==> config.mk <==
export PLATFORM = asap7
export DESIGN_NAME = stopwatch_bcd_core
export DESIGN_NICKNAME = d
export VERILOG_FILES = /design/src/rtl/stopwatch_bcd_core.sv
export SDC_FILE = /design/constraint.sdc
export NUM_CORES = 1
export LEC_CHECK = 0
export BUFFER_PORTS_ARGS = -buffer_cell BUFx2_ASAP7_75t_R
export CORE_AREA = 1 1 17.9 18.1
export CORNER = TC
export DETAILED_ROUTE_END_ITERATION = 6
export DIE_AREA = 0 0 18.9 19.1
export PLACE_DENSITY = 0.58
export SYNTH_ARGS = -nofsm -noshare
export SYNTH_HDL_FRONTEND = slang
export SYNTH_SLANG_ARGS = --single-unit
==> constraint.sdc <==
# times in ps, capacitances in fF
create_clock -name clk -period 717 [get_ports clk]
set_input_delay 71.7 -clock clk [delete_from_list [all_inputs] [get_ports clk]]
set_output_delay 71.7 -clock clk [all_outputs]
set_load 3 [all_outputs]
==> src/rtl/stopwatch_bcd_core.sv <==
// stopwatch_bcd_core: three debounced push-buttons drive a start/stop/lap/clear
// FSM; a prescaled tick advances a synchronous six-digit BCD count that is
// presented on a registered display word (frozen while in LAP).
// preload_en/preload_bcd load the count directly; tie both low in normal use.
module stopwatch_bcd_core #(
    parameter int CLK_IN_HZ       = 50000000,
    parameter int TICK_HZ         = 100000,
    parameter int DEBOUNCE_CYCLES = 1000000
) (
    input  logic        clk,
    input  logic        rst_n,
    input  logic        btn_start_n,
    input  logic        btn_lap_n,
    input  logic        btn_clear_n,
    input  logic        preload_en,
    input  logic [23:0] preload_bcd,
    output logic [23:0] bcd_out,
    output logic        running,
    output logic        lap_hold,
    output logic        overflow
);
    // DIV must be at least 2 for the prescaler to produce a distinct tick cycle.
    localparam int DIV = CLK_IN_HZ / TICK_HZ;
    localparam int PW  = (DIV > 1) ? $clog2(DIV) : 1;
    localparam int DBW = $clog2(DEBOUNCE_CYCLES + 1);
    localparam logic [PW-1:0]  PRESC_MAX = PW'(DIV - 1);
    localparam logic [DBW-1:0] DB_MAX    = DBW'(DEBOUNCE_CYCLES - 1);

    typedef enum logic [1:0] {S_IDLE, S_RUN, S_PAUSED, S_LAP} state_t;

    // Button bit order: [0] start, [1] lap, [2] clear; levels are active-low.
    logic [2:0]          sync1_q, sync1_d;
    logic [2:0]          sync2_q, sync2_d;
    logic [2:0]          db_q, db_d;
    logic [2:0][DBW-1:0] db_cnt_q, db_cnt_d;
    logic [2:0]          press;

    state_t              state_q, state_d;
    logic                presc_clr, cnt_clr;
    logic                counting, tick, carry;
    logic [PW-1:0]       presc_q, presc_d;
    logic [23:0]         cnt_q, cnt_d;
    logic                ovf_q, ovf_d;
    logic [23:0]         bcd_q, bcd_d;

    // Synchronize pins, debounce, and pulse on an accepted released->pressed change.
    always_comb begin
        sync1_d  = {btn_clear_n, btn_lap_n, btn_start_n};
        sync2_d  = sync1_q;
        db_d     = db_q;
        db_cnt_d = db_cnt_q;
        press    = '0;
        for (int unsigned i = 0; i < 3; i++) begin
            if (sync2_q[i] == db_q[i]) begin
                db_cnt_d[i] = '0;
            end else if (db_cnt_q[i] == DB_MAX) begin
                db_d[i]     = sync2_q[i];
                db_cnt_d[i] = '0;
                press[i]    = ~sync2_q[i];
            end else begin
                db_cnt_d[i] = db_cnt_q[i] + 1'b1;
            end
        end
    end

    // Next state; start outranks lap, lap outranks clear.
    always_comb begin
        state_d   = state_q;
        presc_clr = 1'b0;
        cnt_clr   = 1'b0;
        unique case (state_q)
            S_IDLE: begin
                if (press[0]) begin
                    state_d   = S_RUN;
                    presc_clr = 1'b1;
                end
            end
            S_RUN: begin
                if (press[0])      state_d = S_PAUSED;
                else if (press[1]) state_d = S_LAP;
            end
            S_LAP: begin
                if (press[0])      state_d = S_PAUSED;
                else if (press[1]) state_d = S_RUN;
            end
            S_PAUSED: begin
                if (press[0]) begin
                    state_d = S_RUN;
                end else if (press[2]) begin
                    state_d = S_IDLE;
                    cnt_clr = 1'b1;
                end
            end
            default: state_d = S_IDLE;
        endcase
    end

    assign counting = (state_q == S_RUN) || (state_q == S_LAP);

    // Prescaler, BCD carry chain, sticky overflow and display load.
    always_comb begin
        presc_d = presc_q;
        cnt_d   = cnt_q;
        ovf_d   = ovf_q;
        carry   = 1'b0;
        tick    = counting && (presc_q == PRESC_MAX);
        if (cnt_clr) begin
            presc_d = '0;
            cnt_d   = '0;
            ovf_d   = 1'b0;
        end else begin
            if (presc_clr)     presc_d = '0;
            else if (counting) presc_d = tick ? '0 : presc_q + 1'b1;
            if (preload_en) begin
                cnt_d = preload_bcd;
            end else if (tick) begin
                carry = 1'b1;
                // A digit at 9 (or any stray value above) rolls to 0 and passes the carry on.
                for (int unsigned k = 0; k < 6; k++) begin
                    if (carry) begin
                        if (cnt_q[4*k +: 4] >= 4'd9) begin
                            cnt_d[4*k +: 4] = 4'd0;
                        end else begin
                            cnt_d[4*k +: 4] = cnt_q[4*k +: 4] + 4'd1;
                            carry           = 1'b0;
                        end
                    end
                end
                if (carry) ovf_d = 1'b1;
            end
        end
        bcd_d = (state_q == S_LAP) ? bcd_q : cnt_q;
    end

    // All state registers; buttons reset to the released level.
    always_ff @(posedge clk or negedge rst_n) begin
        if (!rst_n) begin
            sync1_q  <= '1;
            sync2_q  <= '1;
            db_q     <= '1;
            db_cnt_q <= '0;
            state_q  <= S_IDLE;
            presc_q  <= '0;
            cnt_q    <= '0;
            ovf_q    <= 1'b0;
            bcd_q    <= '0;
        end else begin
            sync1_q  <= sync1_d;
            sync2_q  <= sync2_d;
            db_q     <= db_d;
            db_cnt_q <= db_cnt_d;
            state_q  <= state_d;
            presc_q  <= presc_d;
            cnt_q    <= cnt_d;
            ovf_q    <= ovf_d;
            bcd_q    <= bcd_d;
        end
    end

    assign running  = counting;
    assign lap_hold = (state_q == S_LAP);
    assign overflow = ovf_q;
    assign bcd_out  = bcd_q;

endmodule

==> results.md, run 1 <==
* # IOs at 57
* Status: finished clean
* FF-to-FF path depth at 6
* Root Driver: BUFx4
* R2R setup slack at 322 ps
* Hold-fix buffers, CTS at 3
* Final wirelength at 1.83 mm
* Worst reg2reg endpoint: cnt_q[21]
* Drt drc at 0
* Lkg Pwr at 77.6 nW
* Routed wire per std cell at 1.83 um
* Largest net degree at the start of global routing at 73
* Die footprint at 361 sq um
* Initial drt markers at between 150 and 200
* Die X-Extent at 18.9 um
* Register area at 48.9 sq um
* Worst-case clock buffer depth at 2
* VDD IR max at 1.28 mV
* Starting Density at 34.4%
* Final period utilization at between 60% and 70%
* Aggregate global routing overflow at 0
* Most frequent cell after synthesis: DFFASRHQNx1
* Crit path cell chain: OR2x2 -> INVx1 -> BUFx2
* Sequential area share after synthesis at 49.7%
* Layout Utilization at 40.4%
* Final WS setup at around 250 ps
* Setup TNS after final layout at 0 ps
* GP Congestion at 0.550
* Clk sinks at 129
* N_diodes at 0
* Worst min path class: in -> reg
* DR WL M4 at 103 um
* CTS tree: done
* First-pass DRT Iterations at 4
* First-pass GRT wire length at 2.93 mm
* Syn. warnings at 1
* Crit-path max cell delay at 99 ps
* Via-per-instance ratio at about 6.7
* CP endpoint kind: primary output
* Critical path data arrival time at 397 ps
* Final hold violations at 0
* Row cnt at 63
* Total of max-cap violations at 0
* Mapped Cells at roughly 670
* M2 wire length at 818 um
* Yosys top cell by area: DFFASRHQNx1
* Clk slew on worst S/H paths at 16 ps
* Vias in the first global route at slightly below 6000
* RSZ-0062 raised after global routing: false
* Synth top area share at 49.7%
* Worst Path Max Fanout at 19
* Vias at 6673
* Share of layout cells above drive strength 1 at between 20% and 30%
* Worst setup path startpoint: state_q[0]
* Port Buffer Count at 56
* Layout net count at 887
* Synthesized area at between 90 and 100 sq um
* CTS Buf Count at 17
* Worst setup SP type: flip-flop
* WS Path Type: reg -> out
* Top_reg_cell synth: DFFASRHQNx1
* Slew HR at 33.7%
* M3 wire len at 873 um
* Max Slew Vio Count at 0
* Synth area leaders: DFFASRHQNx1 (50%), NAND2x1 (6.8%), AND3x1 (6.5%), OA21x2 (3.9%), OR3x1 (3.4%)
* HPWL after DPL at 1.26 mm
* Final setup fails at 0
* Core ar. at 287 sq um
* CP endpoint: lap_hold
* Yosys reg bits at 129
* Asr flop ratio synth at 100%
* Post-route minimum period at 469 ps
* R2r startpoint: presc_q[0]
* Multi-input gate area at 44.5 sq um
* # fillers at 1470
* Synth cell count leaders: DFFASRHQNx1 (129), NAND2x1 (76), AND3x1 (73)
* Routed Antenna Nets at 0
* Clock skew at approximately 5.8 ps
* Pre-CTS setup slack at approximately 330 ps
* Achievable frequency at ~2.1 GHz
* H-tree depth at 4
* Synth-to-layout area growth at 17.6%
* Clock network latency to the later pin of the worst-skew pair at approximately 84 ps
* Slowest cell on crit path: DFFASRHQNx1
* GRT Total Usage at 6.25%
* CTS resizes at 0
* Avg Cell Area, Syn at 0.147 sq um
* Cell variety after synth at 29
* Power Density at 4030 nW/um^2
* Critical Path RT at 645 ps
* Setup Buffers After CTS at 0
* Die H at ~19 um
* Worst-Margin Slew at 212 ps
state kept, by name, indices dropped and copies added (netlist names):
name and cells:
sync1_q 3, state_q 2, overflow 1, bcd_out 24
db_q 3, sync2_q 3, presc_q 9, db_cnt_q 60
cnt_q 24
power by group:
part,leakage [nW],switching [mW],internal (mW)
Combinational,49.7,0.0365,0.0346
Clock,7.67,0.0925,0.135
Sequential,20.2,0.0123,0.156
cells in the final DEF, fill, tap and decap left out, types with 3 or more instances in the layout:
| cell | count |
|---|---|
| XOR2x2 | 19 |
| AO32x1 | 4 |
| DFFASRHQNx1 | 129 |
| INVx4 | 4 |
| BUFx10 | 19 |
| INVx1 | 69 |
| AO22x1 | 4 |
| AND2x2 | 28 |
| NOR2x1 | 13 |
| AND4x1 | 12 |
| OA211x2 | 12 |
| OA21x2 | 38 |
| OR2x2 | 29 |
| BUFx8 | 3 |
| OR5x1 | 12 |
| TIEHIx1 | 129 |
| AO21x1 | 32 |
| AND3x1 | 73 |
| OAI21x1 | 23 |
| BUFx2 | 60 |
| NAND2x1 | 76 |
| XNOR2x2 | 5 |
| AOI21x1 | 6 |
| OR4x1 | 12 |
| AO221x1 | 6 |
| OR3x1 | 38 |
kinds of logic after synthesis:
family / Yosys count / share of synthesized area, %
flip-flops: 129 / 49.7
XOR/XNOR: 25 / 4.09
AO/OA/AOI/OAI: 127 / 14.0
AND/OR/NAND/NOR: 296 / 27.2
buffers and inverters: 93 / 5.07
other: 1 / 0.0444
worst max-delay path: cells and delay by family (launching register included):
family	cells	cell delay, ps
simple gates	1	64
buf+inv	2	142
flops	1	99
cell type report:
cell class / instances / share of cell area [%]
clock buffers: 23 / 3.89
clock inverters: 9 / 0.718
inverters: 69 / 2.61
multi-input cells: 448 / 38.4
flip-flops and latches: 129 / 42.2
well taps: 126 / 3.17
tie cells: 129 / 4.87
repair buffers: 63 / 4.07
per-layer routing:
metal	share of wire, %	global-route usage, %
M6	0	0
M4	5.6	1.34
M5	1.6	1.67
M7	0	0
M3	48	11.8
M2	45	15.9
through the flow:
| step | hold slack [ps] | cells | cell area [sq um] | power [mW] |
|---|---|---|---|---|
| after CTS | 2.63 | 994 | 116 | 0.471 |
| after global routing | 0.547 | 996 | 116 | 0.482 |
| after global placement | 47.0 | 959 | 110 | 0.242 |
| after detailed placement | 47.4 | 959 | 110 | 0.242 |
| after floorplan | 45.0 | 799 | 104 | 0.225 |
| final | 4.96 | 996 | 116 | 0.467 |
worst min-delay path by stage:
stage | from | endpoint | slack [ps] | cells past startpoint
6_report | btn_lap_n | sync1_q[1] | 5 | 2
5_1_grt | btn_lap_n | sync1_q[1] | 0.5 | 2
3_3_place_gp | sync1_q[1] | sync2_q[1] | 47 | 1
2_1_floorplan | rst_n | db_q[0] | 45 | 0
4_1_cts | btn_clear_n | sync1_q[2] | 3 | 2
3_5_place_dp | sync1_q[0] | sync2_q[0] | 47 | 1
No activity file was read; power rests on OpenSTA's default activity.
==> run 2, diff against run 1 <==
--- a/config.mk
+++ b/config.mk
@@ -5,11 +5,12 @@
 export SDC_FILE = /design/constraint.sdc
 export NUM_CORES = 1
 export LEC_CHECK = 0
+export ABC_AREA = 1
 export BUFFER_PORTS_ARGS = -buffer_cell BUFx2_ASAP7_75t_R
-export CORE_AREA = 1 1 17.9 18.1
+export CORE_AREA = 1 1 19.3 19.5
 export CORNER = TC
 export DETAILED_ROUTE_END_ITERATION = 6
-export DIE_AREA = 0 0 18.9 19.1
+export DIE_AREA = 0 0 20.3 20.5
 export PLACE_DENSITY = 0.58
 export SYNTH_ARGS = -nofsm -noshare
 export SYNTH_HDL_FRONTEND = slang
==> constraint.sdc (replaced) <==
# times in ps, capacitances in fF
create_clock -name clk -period 480 [get_ports clk]
set_input_delay 48 -clock clk [delete_from_list [all_inputs] [get_ports clk]]
set_output_delay 48 -clock clk [all_outputs]
set_load 3 [all_outputs]
==> run 2 against run 1 <==
  * First-iteration DRC count is 2.9% lower
  * Area after synthesis is 18% higher
  * Die area is 15% higher
  * Final cell count is 21% higher
  * Non-clock buffer count is 20 higher
  * Synthesized cell count is 26% higher
  * Critical path type is now reg -> reg
  * Critical endpoint is now cnt_q[2]
  * Largest power group unchanged
==> results.md, run 2 <==
* Status: finished clean
* Die H at 20.5 um (+7.3%)
* Via-per-instance ratio at 6.13 (-8.5%)
* # IOs at 57 (unchanged)
* First-pass GRT wire length at 3.33 mm (+14%)
* # fillers at 1690 (+15%)
* Core ar. at 335 sq um (+17%)
* WS Path Type: reg -> reg
* WHS at 8.43 ps (+3.47 ps)
* R2R setup slack at 108 ps (-215 ps)
* Root Driver: BUFx4
* Most frequent cell after synthesis: INVx1
* Routed wire per std cell at 1.69 um (-7.7%)
* Die X-Extent at 20.3 um (+7.4%)
* Top_reg_cell synth: DFFASRHQNx1
* Multi-input gate area at 58.1 sq um (+30%)
* Starting Density at 34.5% (+0.18 points)
* Clk sinks at 129 (unchanged)
* VDD IR max at 2.49 mV (+94%)
* Clock skew at 5.79 ps (-0.0141 ps)
* Row cnt at 68 (+7.9%)
* Final WS setup at 108 ps (-141 ps)
* N_diodes at 0 (unchanged)
* Mapped Cells at 847 (+26%)
* Worst hold path startpoint: preload_bcd[20]
* CTS tree: done
* Largest net degree at the start of global routing at 66 (-9.6%)
* Hold endpoint: cnt_q[20]
* First-pass DRT Iterations at 2 (-2)
* Share of layout cells above drive strength 1 at 22.8% (-3.4 points)
* Asr flop ratio synth at 100% (unchanged)
* Post-route minimum period at 372 ps
* Critical path data arrival time at 437 ps (+40 ps)
* Slew HR at 34.4% (+0.67 points)
* FF-to-FF path depth at 10 (+4)
* Synth area leaders: DFFASRHQNx1 (42%), NOR2x1 (7.5%), NAND2x1 (7.4%), INVx1 (5.2%), AO21x1 (4.4%)
* Yosys top cell by area: DFFASRHQNx1
* Setup TNS after final layout at 0 ps (unchanged)
* Yosys reg bits at 129 (unchanged)
* Synth cell count leaders: INVx1 (137), DFFASRHQNx1 (129), NOR2x1 (99)
* Register area at 48.9 sq um (unchanged)
* Most common cell after layout, fill and taps aside: INVx1
* Max Slew Vio Count at 0 (unchanged)
* Clock network latency to the later pin of the worst-skew pair at 86 ps (about the same)
* Cell variety after synth at 37 (+28%)
* Synth top area share at 42.3% (-7.4 points)
* Sequential area share after synthesis at 42.3% (-7.4 points)
* CTS resizes at 0 (unchanged)
* Biggest register: db_cnt_q
* Clk slew on worst S/H paths at 16 ps (about the same)
* GRT Total Usage at 6.28% (+0.024 points)
* Worst min path class: in -> reg
* Worst Path Max Fanout at 17 (-2)
* Synth-to-layout area growth at 16.2%
* Avg Cell Area, Syn at 0.137 sq um (-6.9%)
* Die footprint at 416 sq um (+15%)
* Layout net count at 1087 (+23%)
* Vias in the first global route at 6875 (+17%)
* Worst setup SP type: flip-flop
* H-tree depth at 4 (unchanged)
* Drt drc at 0 (unchanged)
* Synthesized area at 116 sq um (+18%)
* Pre-CTS setup slack at 109 ps (-217 ps)
* Worst reg2reg endpoint: cnt_q[2]
* Initial drt markers at 168 (-2.9%)
* GP Congestion at 0.538 (-2.2%)
* Lkg Pwr at 89.0 nW (+15%)
* Vias at 7390 (+11%)
* Power Density at 5360 nW/um^2 (+33%)
* Final period utilization at roughly 78%
* HPWL after DPL at 1.52 mm (+21%)
* RSZ-0062 raised after global routing: false
* Achievable frequency at 2.68 GHz
* CP endpoint kind: flip-flop
* Final wirelength at 2.04 mm (+12%)
* Final hold violations at 0 (unchanged)
* Critical Path RT at 544 ps (-101 ps)
* Routed Antenna Nets at 0 (unchanged)
* Commonest cells after routing, fill and taps aside: INVx1 (137), DFFASRHQNx1 (129), TIEHIx1 (129)
* Final setup fails at 0 (unchanged)
* Total of max-cap violations at 0 (unchanged)
* R2r startpoint: db_cnt_q[40]
* Port Buffer Count at 56 (unchanged)
* Worst-case clock buffer depth at 2 (unchanged)
* Syn. warnings at 1 (unchanged)
* CTS Buf Count at 17 (unchanged)
* Aggregate global routing overflow at 0 (unchanged)
* Max FFs per register at 60 (unchanged)
* Worst-Margin Slew at 210 ps (-2.15 ps)
* Hold Crit Depth at 4 (+2)
==> run 2: cell count changes in the layout (fill, tap and decap cells not counted), moves of 14 or more <==
cell	before	now
NOR2x1	13	99
XOR2x2	19	2
AOI21x1	6	20
NAND3x1	2	29
INVx1	69	137
OR3x1	38	13
AO21x1	32	58
AND3x1	73	45
OR2x2	29	2
NAND2x2	0	28
NAND2x1	76	98
==> run 2: layout make-up <==
| type | instances | share of cell area [%] |
|---|---|---|
| well taps | 136 | 2.95 |
| inverters | 143 | 4.77 |
| tie cells | 129 | 4.20 |
| clock inverters | 10 | 0.651 |
| clock buffers | 22 | 3.22 |
| repair buffers | 83 | 4.64 |
| multi-input cells | 554 | 43.2 |
| flip-flops and latches | 129 | 36.4 |
==> run 2: cells by family after synthesis <==
logic type	after synthesis	synth area share [%]
AOI/OAI and AO/OA	165	15.3
xor gates and xnor gates	6	0.832
buffers and inverters	163	7.52
DFF	129	42.3
other	1	0.0378
and+or+nand+nor	383	34.1
==> run 2: worst max path at each step <==
stage,from,end,slack [ps],depth (start not counted)
final,db_cnt_q[40],cnt_q[2],108,10
after global routing,db_cnt_q[40],cnt_q[10],90,10
after CTS,db_cnt_q[40],cnt_q[2],110,10
after detailed placement,db_cnt_q[40],cnt_q[10],109,10
after global placement,db_cnt_q[40],cnt_q[14],114,10
after floorplan,db_cnt_q[40],cnt_q[19],168,10
==> run 2: report_power, final <==
group          total, mW  switching, mW  internal [mW]
Clock              0.334          0.139          0.195
Sequential         0.248         0.0171          0.231
Combinational      0.139         0.0819         0.0573
==> run 2: timing repair <==
item                                    CTS  global route
endpoints found under the hold margin    23             1
setup buffers                             0             0
endpoints found under the setup margin    0             0
hold buffers                             15             1
==> run 2: critical path, stage by stage, from the launching register on <==
cell and delay (ps):
DFFASRHQNx1 75, NOR2x2 23, NAND2x2 22, NOR2x2 21
NAND2x2 22, NOR3x2 36, NAND2x2 54, INVx1 44
NOR2x1 20, NAND2x1 16, NAND2x2 12
==> run 2: metrics by stage <==
stage	total power, mW	cells	area (sq um)	util, %
floorplan	0.360	975	121	-
global placement	0.390	1158	128	38.2
detailed placement	0.390	1158	128	38.2
CTS	0.728	1205	134	40.1
global route	0.747	1206	134	40.1
finish	0.721	1206	134	40.1
==> run 2: layer usage <==
| metal | wire [um] | GRT usage [%] | part of all wire [%] |
|---|---|---|---|
| M2 | 851 | 14.4 | 42 |
| M7 | 0 | 0 | 0 |
| M5 | 43 | 1.66 | 2.1 |
| M6 | 0 | 0 | 0 |
| M4 | 128 | 1.93 | 6.3 |
| M3 | 1020 | 12.7 | 50 |
==> run 3, diff against run 2 <==
==> config.mk (replaced) <==
export PLATFORM = asap7
export DESIGN_NAME = stopwatch_bcd_core
export DESIGN_NICKNAME = d
export VERILOG_FILES = /design/src/rtl/stopwatch_bcd_core.sv
export SDC_FILE = /design/constraint.sdc
export NUM_CORES = 1
export LEC_CHECK = 0
export ABC_AREA = 0
export BUFFER_PORTS_ARGS = -buffer_cell BUFx2_ASAP7_75t_R
export CORE_AREA = 1 1 17.9 18.1
export CORNER = TC
export DETAILED_ROUTE_END_ITERATION = 6
export DIE_AREA = 0 0 18.9 19.1
export PLACE_DENSITY = 0.6
export SYNTH_ARGS = -nofsm -noshare
export SYNTH_HDL_FRONTEND = slang
export SYNTH_SLANG_ARGS = --single-unit
==> constraint.sdc (replaced) <==
# times in ps, capacitances in fF
create_clock -name clk -period 341 [get_ports clk]
set_input_delay 34.1 -clock clk [delete_from_list [all_inputs] [get_ports clk]]
set_output_delay 34.1 -clock clk [all_outputs]
set_load 3 [all_outputs]
==> run 3 against run 2 <==
  * Core utilization up 2.7 points
  * Via count is 5.2% lower
  * Worst setup slack worse by 100 ps
  * Sequential share of layout area grew 3.5 points
  * Hold slack worse by 5.7 ps
  * Non-clock buffer count up 64
  * Flip-flop and latch count stayed put
  * First-iteration DRC count is 1.8% higher
  * Total power up 37%
  * Largest power group unchanged
  * Final cell count shrank 10%
  * Maximum frequency is 10% higher
==> results.md, run 3 (synthesis results as in run 1) <==
* # IOs at 57 (unchanged)
* Status: finished clean
* Placed Cells incl. Taps at 1004 (-13%)
* Biggest register: db_cnt_q
* Gate power share at 16.6% (-2.7 points)
* Slew HR at 54.5% (+20 points)
* Row cnt at 63 (-7.4%)
* Clock network latency to the later pin of the worst-skew pair at 87 ps (about the same)
* Power Density at 8070 nW/um^2 (+50%)
* Layout Cells excl Fill at 1080 (-10%)
* Clk slew on worst S/H paths at 15 ps (about the same)
* Post-route minimum period at 338 ps (-34.1 ps)
* Slowest cell on crit path: OR5x1
* Largest net degree at the start of global routing at 46 (-30%)
* Crit-path max cell delay at 64 ps (-11 ps)
* Routed wire per std cell at 1.75 um (+3.5%)
* N_diodes at 0 (unchanged)
* Worst-Margin Slew at 145 ps (-64.5 ps)
* Internal power at 689 uW (+43%)
* Die X-Extent at 18.9 um (-6.9%)
* Power, Total at 990 uW (+37%)
* Vias at 7006 (-5.2%)
* Max FFs per register at 60 (unchanged)
* Max Slew Vio Count at 0 (unchanged)
* Vias in the first global route at 6296 (-8.4%)
* DR WL M4 at 111 um (-13%)
* Synth-to-layout area growth at 24.6%
* Final period utilization at 99.2% (+22 points)
* First-pass GRT wire length at 3.06 mm (-8.1%)
* Achievable frequency at 2.96 GHz (+10%)
* Port Buffer Count at 56 (unchanged)
* Core ar. at 287 sq um (-14%)
* Layout net count at 971 (-11%)
* CTS tree: done
* Initial drt markers at 171 (+1.8%)
* Final wirelength at 1.89 mm (-7.4%)
* Sequential power share at 35.4% (+1.0 points)
* CP endpoint kind: flip-flop
* Clock skew at 7.82 ps (+2.02 ps)
* Worst setup SP type: flip-flop
* Die H at 19.1 um (-6.8%)
* Root Driver: BUFx4
* # fillers at 1441 (-15%)
* Layout Utilization at 42.8% (+2.7 points)
* Total of max-cap violations at 0 (unchanged)
* Die footprint at 361 sq um (-13%)
* Drt drc at 0 (unchanged)
* Final setup fails at 0 (unchanged)
* Most Frequent Cell on Critical Path: OR5x1
* Switch Pwr at 300 uW (+26%)
* Critical Path RT at 405 ps (-139 ps)
* GRT Total Usage at 6.53% (+0.25 points)
* Switching Share at 30.3% (-2.6 points)
* WS Path Type: reg -> reg
* First-pass DRT Iterations at 6 (+4)
* Clk sinks at 129 (unchanged)
* Starting Density at 34.4% (-0.18 points)
* Final hold violations at 0 (unchanged)
* Worst-case clock buffer depth at 2 (unchanged)
* Placed Area at 114 sq um (-11%)
* CTS Buf Count at 17 (unchanged)
* M3 wire len at 937 um (-7.8%)
* HPWL after DPL at 1.34 mm (-12%)
* Crit path cell chain: OR5x1 -> OR5x1 -> OR4x1 -> OR3x1 -> XOR2x2 -> AND2x2
* Routed Antenna Nets at 0 (unchanged)
* Via-per-instance ratio at 6.49 (+5.9%)
* H-tree depth at 4 (unchanged)
* Critical path data arrival time at 402 ps (-35 ps)
* Clk pwr share at 47.9% (+1.6 points)
* VDD IR max at 2.91 mV (+17%)
* RSZ-0062 raised after global routing: true
* Lkg Pwr at 89.4 nW (+0.42%)
* Worst Path Max Fanout at 5 (-12)
* Worst min path class: in -> reg
* Share of layout cells above drive strength 1 at 32.7% (+9.9 points)
* Final WS setup at 2.66 ps (-105 ps)
* Aggregate global routing overflow at 0 (unchanged)
* M2 wire length at 808 um (-5.1%)
* Commonest cells after routing, fill and taps aside: DFFASRHQNx1 (129), TIEHIx1 (129), BUFx2 (95)
* GP Congestion at 0.564 (+4.9%)
* Pre-CTS setup slack at 5.69 ps (-103 ps)
* Final Instance Area at 123 sq um (-8.7%)
-- run 3: routing by layer --
layer | GRT usage [%] | part of all wire [%] | vias up
M6 | 0 | 0 | 0
M7 | 0 | 0 | -
M1 | - | - | 2702
M2 | 15.8 | 43 | 3999
M3 | 12.7 | 50 | 267
M5 | 1.67 | 1.6 | 0
M4 | 1.75 | 5.9 | 38
-- run 3: power groups by stage --
stage	sequential, mW	combinational, mW	clock (mW)
after detailed placement	0.358	0.157	0
after CTS	0.351	0.165	0.481
after global placement	0.357	0.157	0
final	0.351	0.165	0.474
after floorplan	0.354	0.118	0
after global routing	0.352	0.174	0.495
-- run 3: cell type report --
cell class / instances / area [sq um] / area share [%]
timing repair buffer: 147 / 11.7 / 9.52
multi-input combinational: 448 / 44.5 / 36.3
inverter: 69 / 3.02 / 2.46
tie: 129 / 5.64 / 4.60
clock buffer: 23 / 4.43 / 3.61
sequential: 129 / 48.9 / 39.9
tap: 126 / 3.67 / 2.99
clock inverter: 9 / 0.831 / 0.677
-- run 3: timing repair --
action,in CTS,in global routing
endpoints found under the hold margin,56,5
setup endpoints to repair,2,2
setup buffers,4,1
hold buffers,34,5
gates resized for setup,0,0
pin swaps,1,0
-- run 3: final timing paths --
path	from	to	slack [ps]	depth (start not counted)
worst max-delay path	db_cnt_q[4]	db_cnt_q[17]	3	6
worst min-delay path	preload_bcd[12]	cnt_q[12]	3	4
worst max register to register	db_cnt_q[4]	db_cnt_q[17]	3	6
worst min register to register	sync1_q[1]	sync2_q[1]	46	1
max in group asynchronous	rst_n	db_cnt_q[55]	232	5
min in group asynchronous	rst_n	sync1_q[1]	11	4
-- run 3: worst max-delay path, delay by kind of cell, from the launching register on --
kind / cells / cell delay, ps
flops: 1 / 61
xor+xnor: 1 / 36
simple gates: 5 / 220
-- run 3: metrics by stage --
stage | TNS [ps] | hold WS, ps
2_1_floorplan | -83.8 | 7.43
3_3_place_gp | 0 | 39.6
3_5_place_dp | 0 | 39.6
4_1_cts | 0 | 0.211
5_1_grt | -7.83 | 0.419
6_report | 0 | 2.74
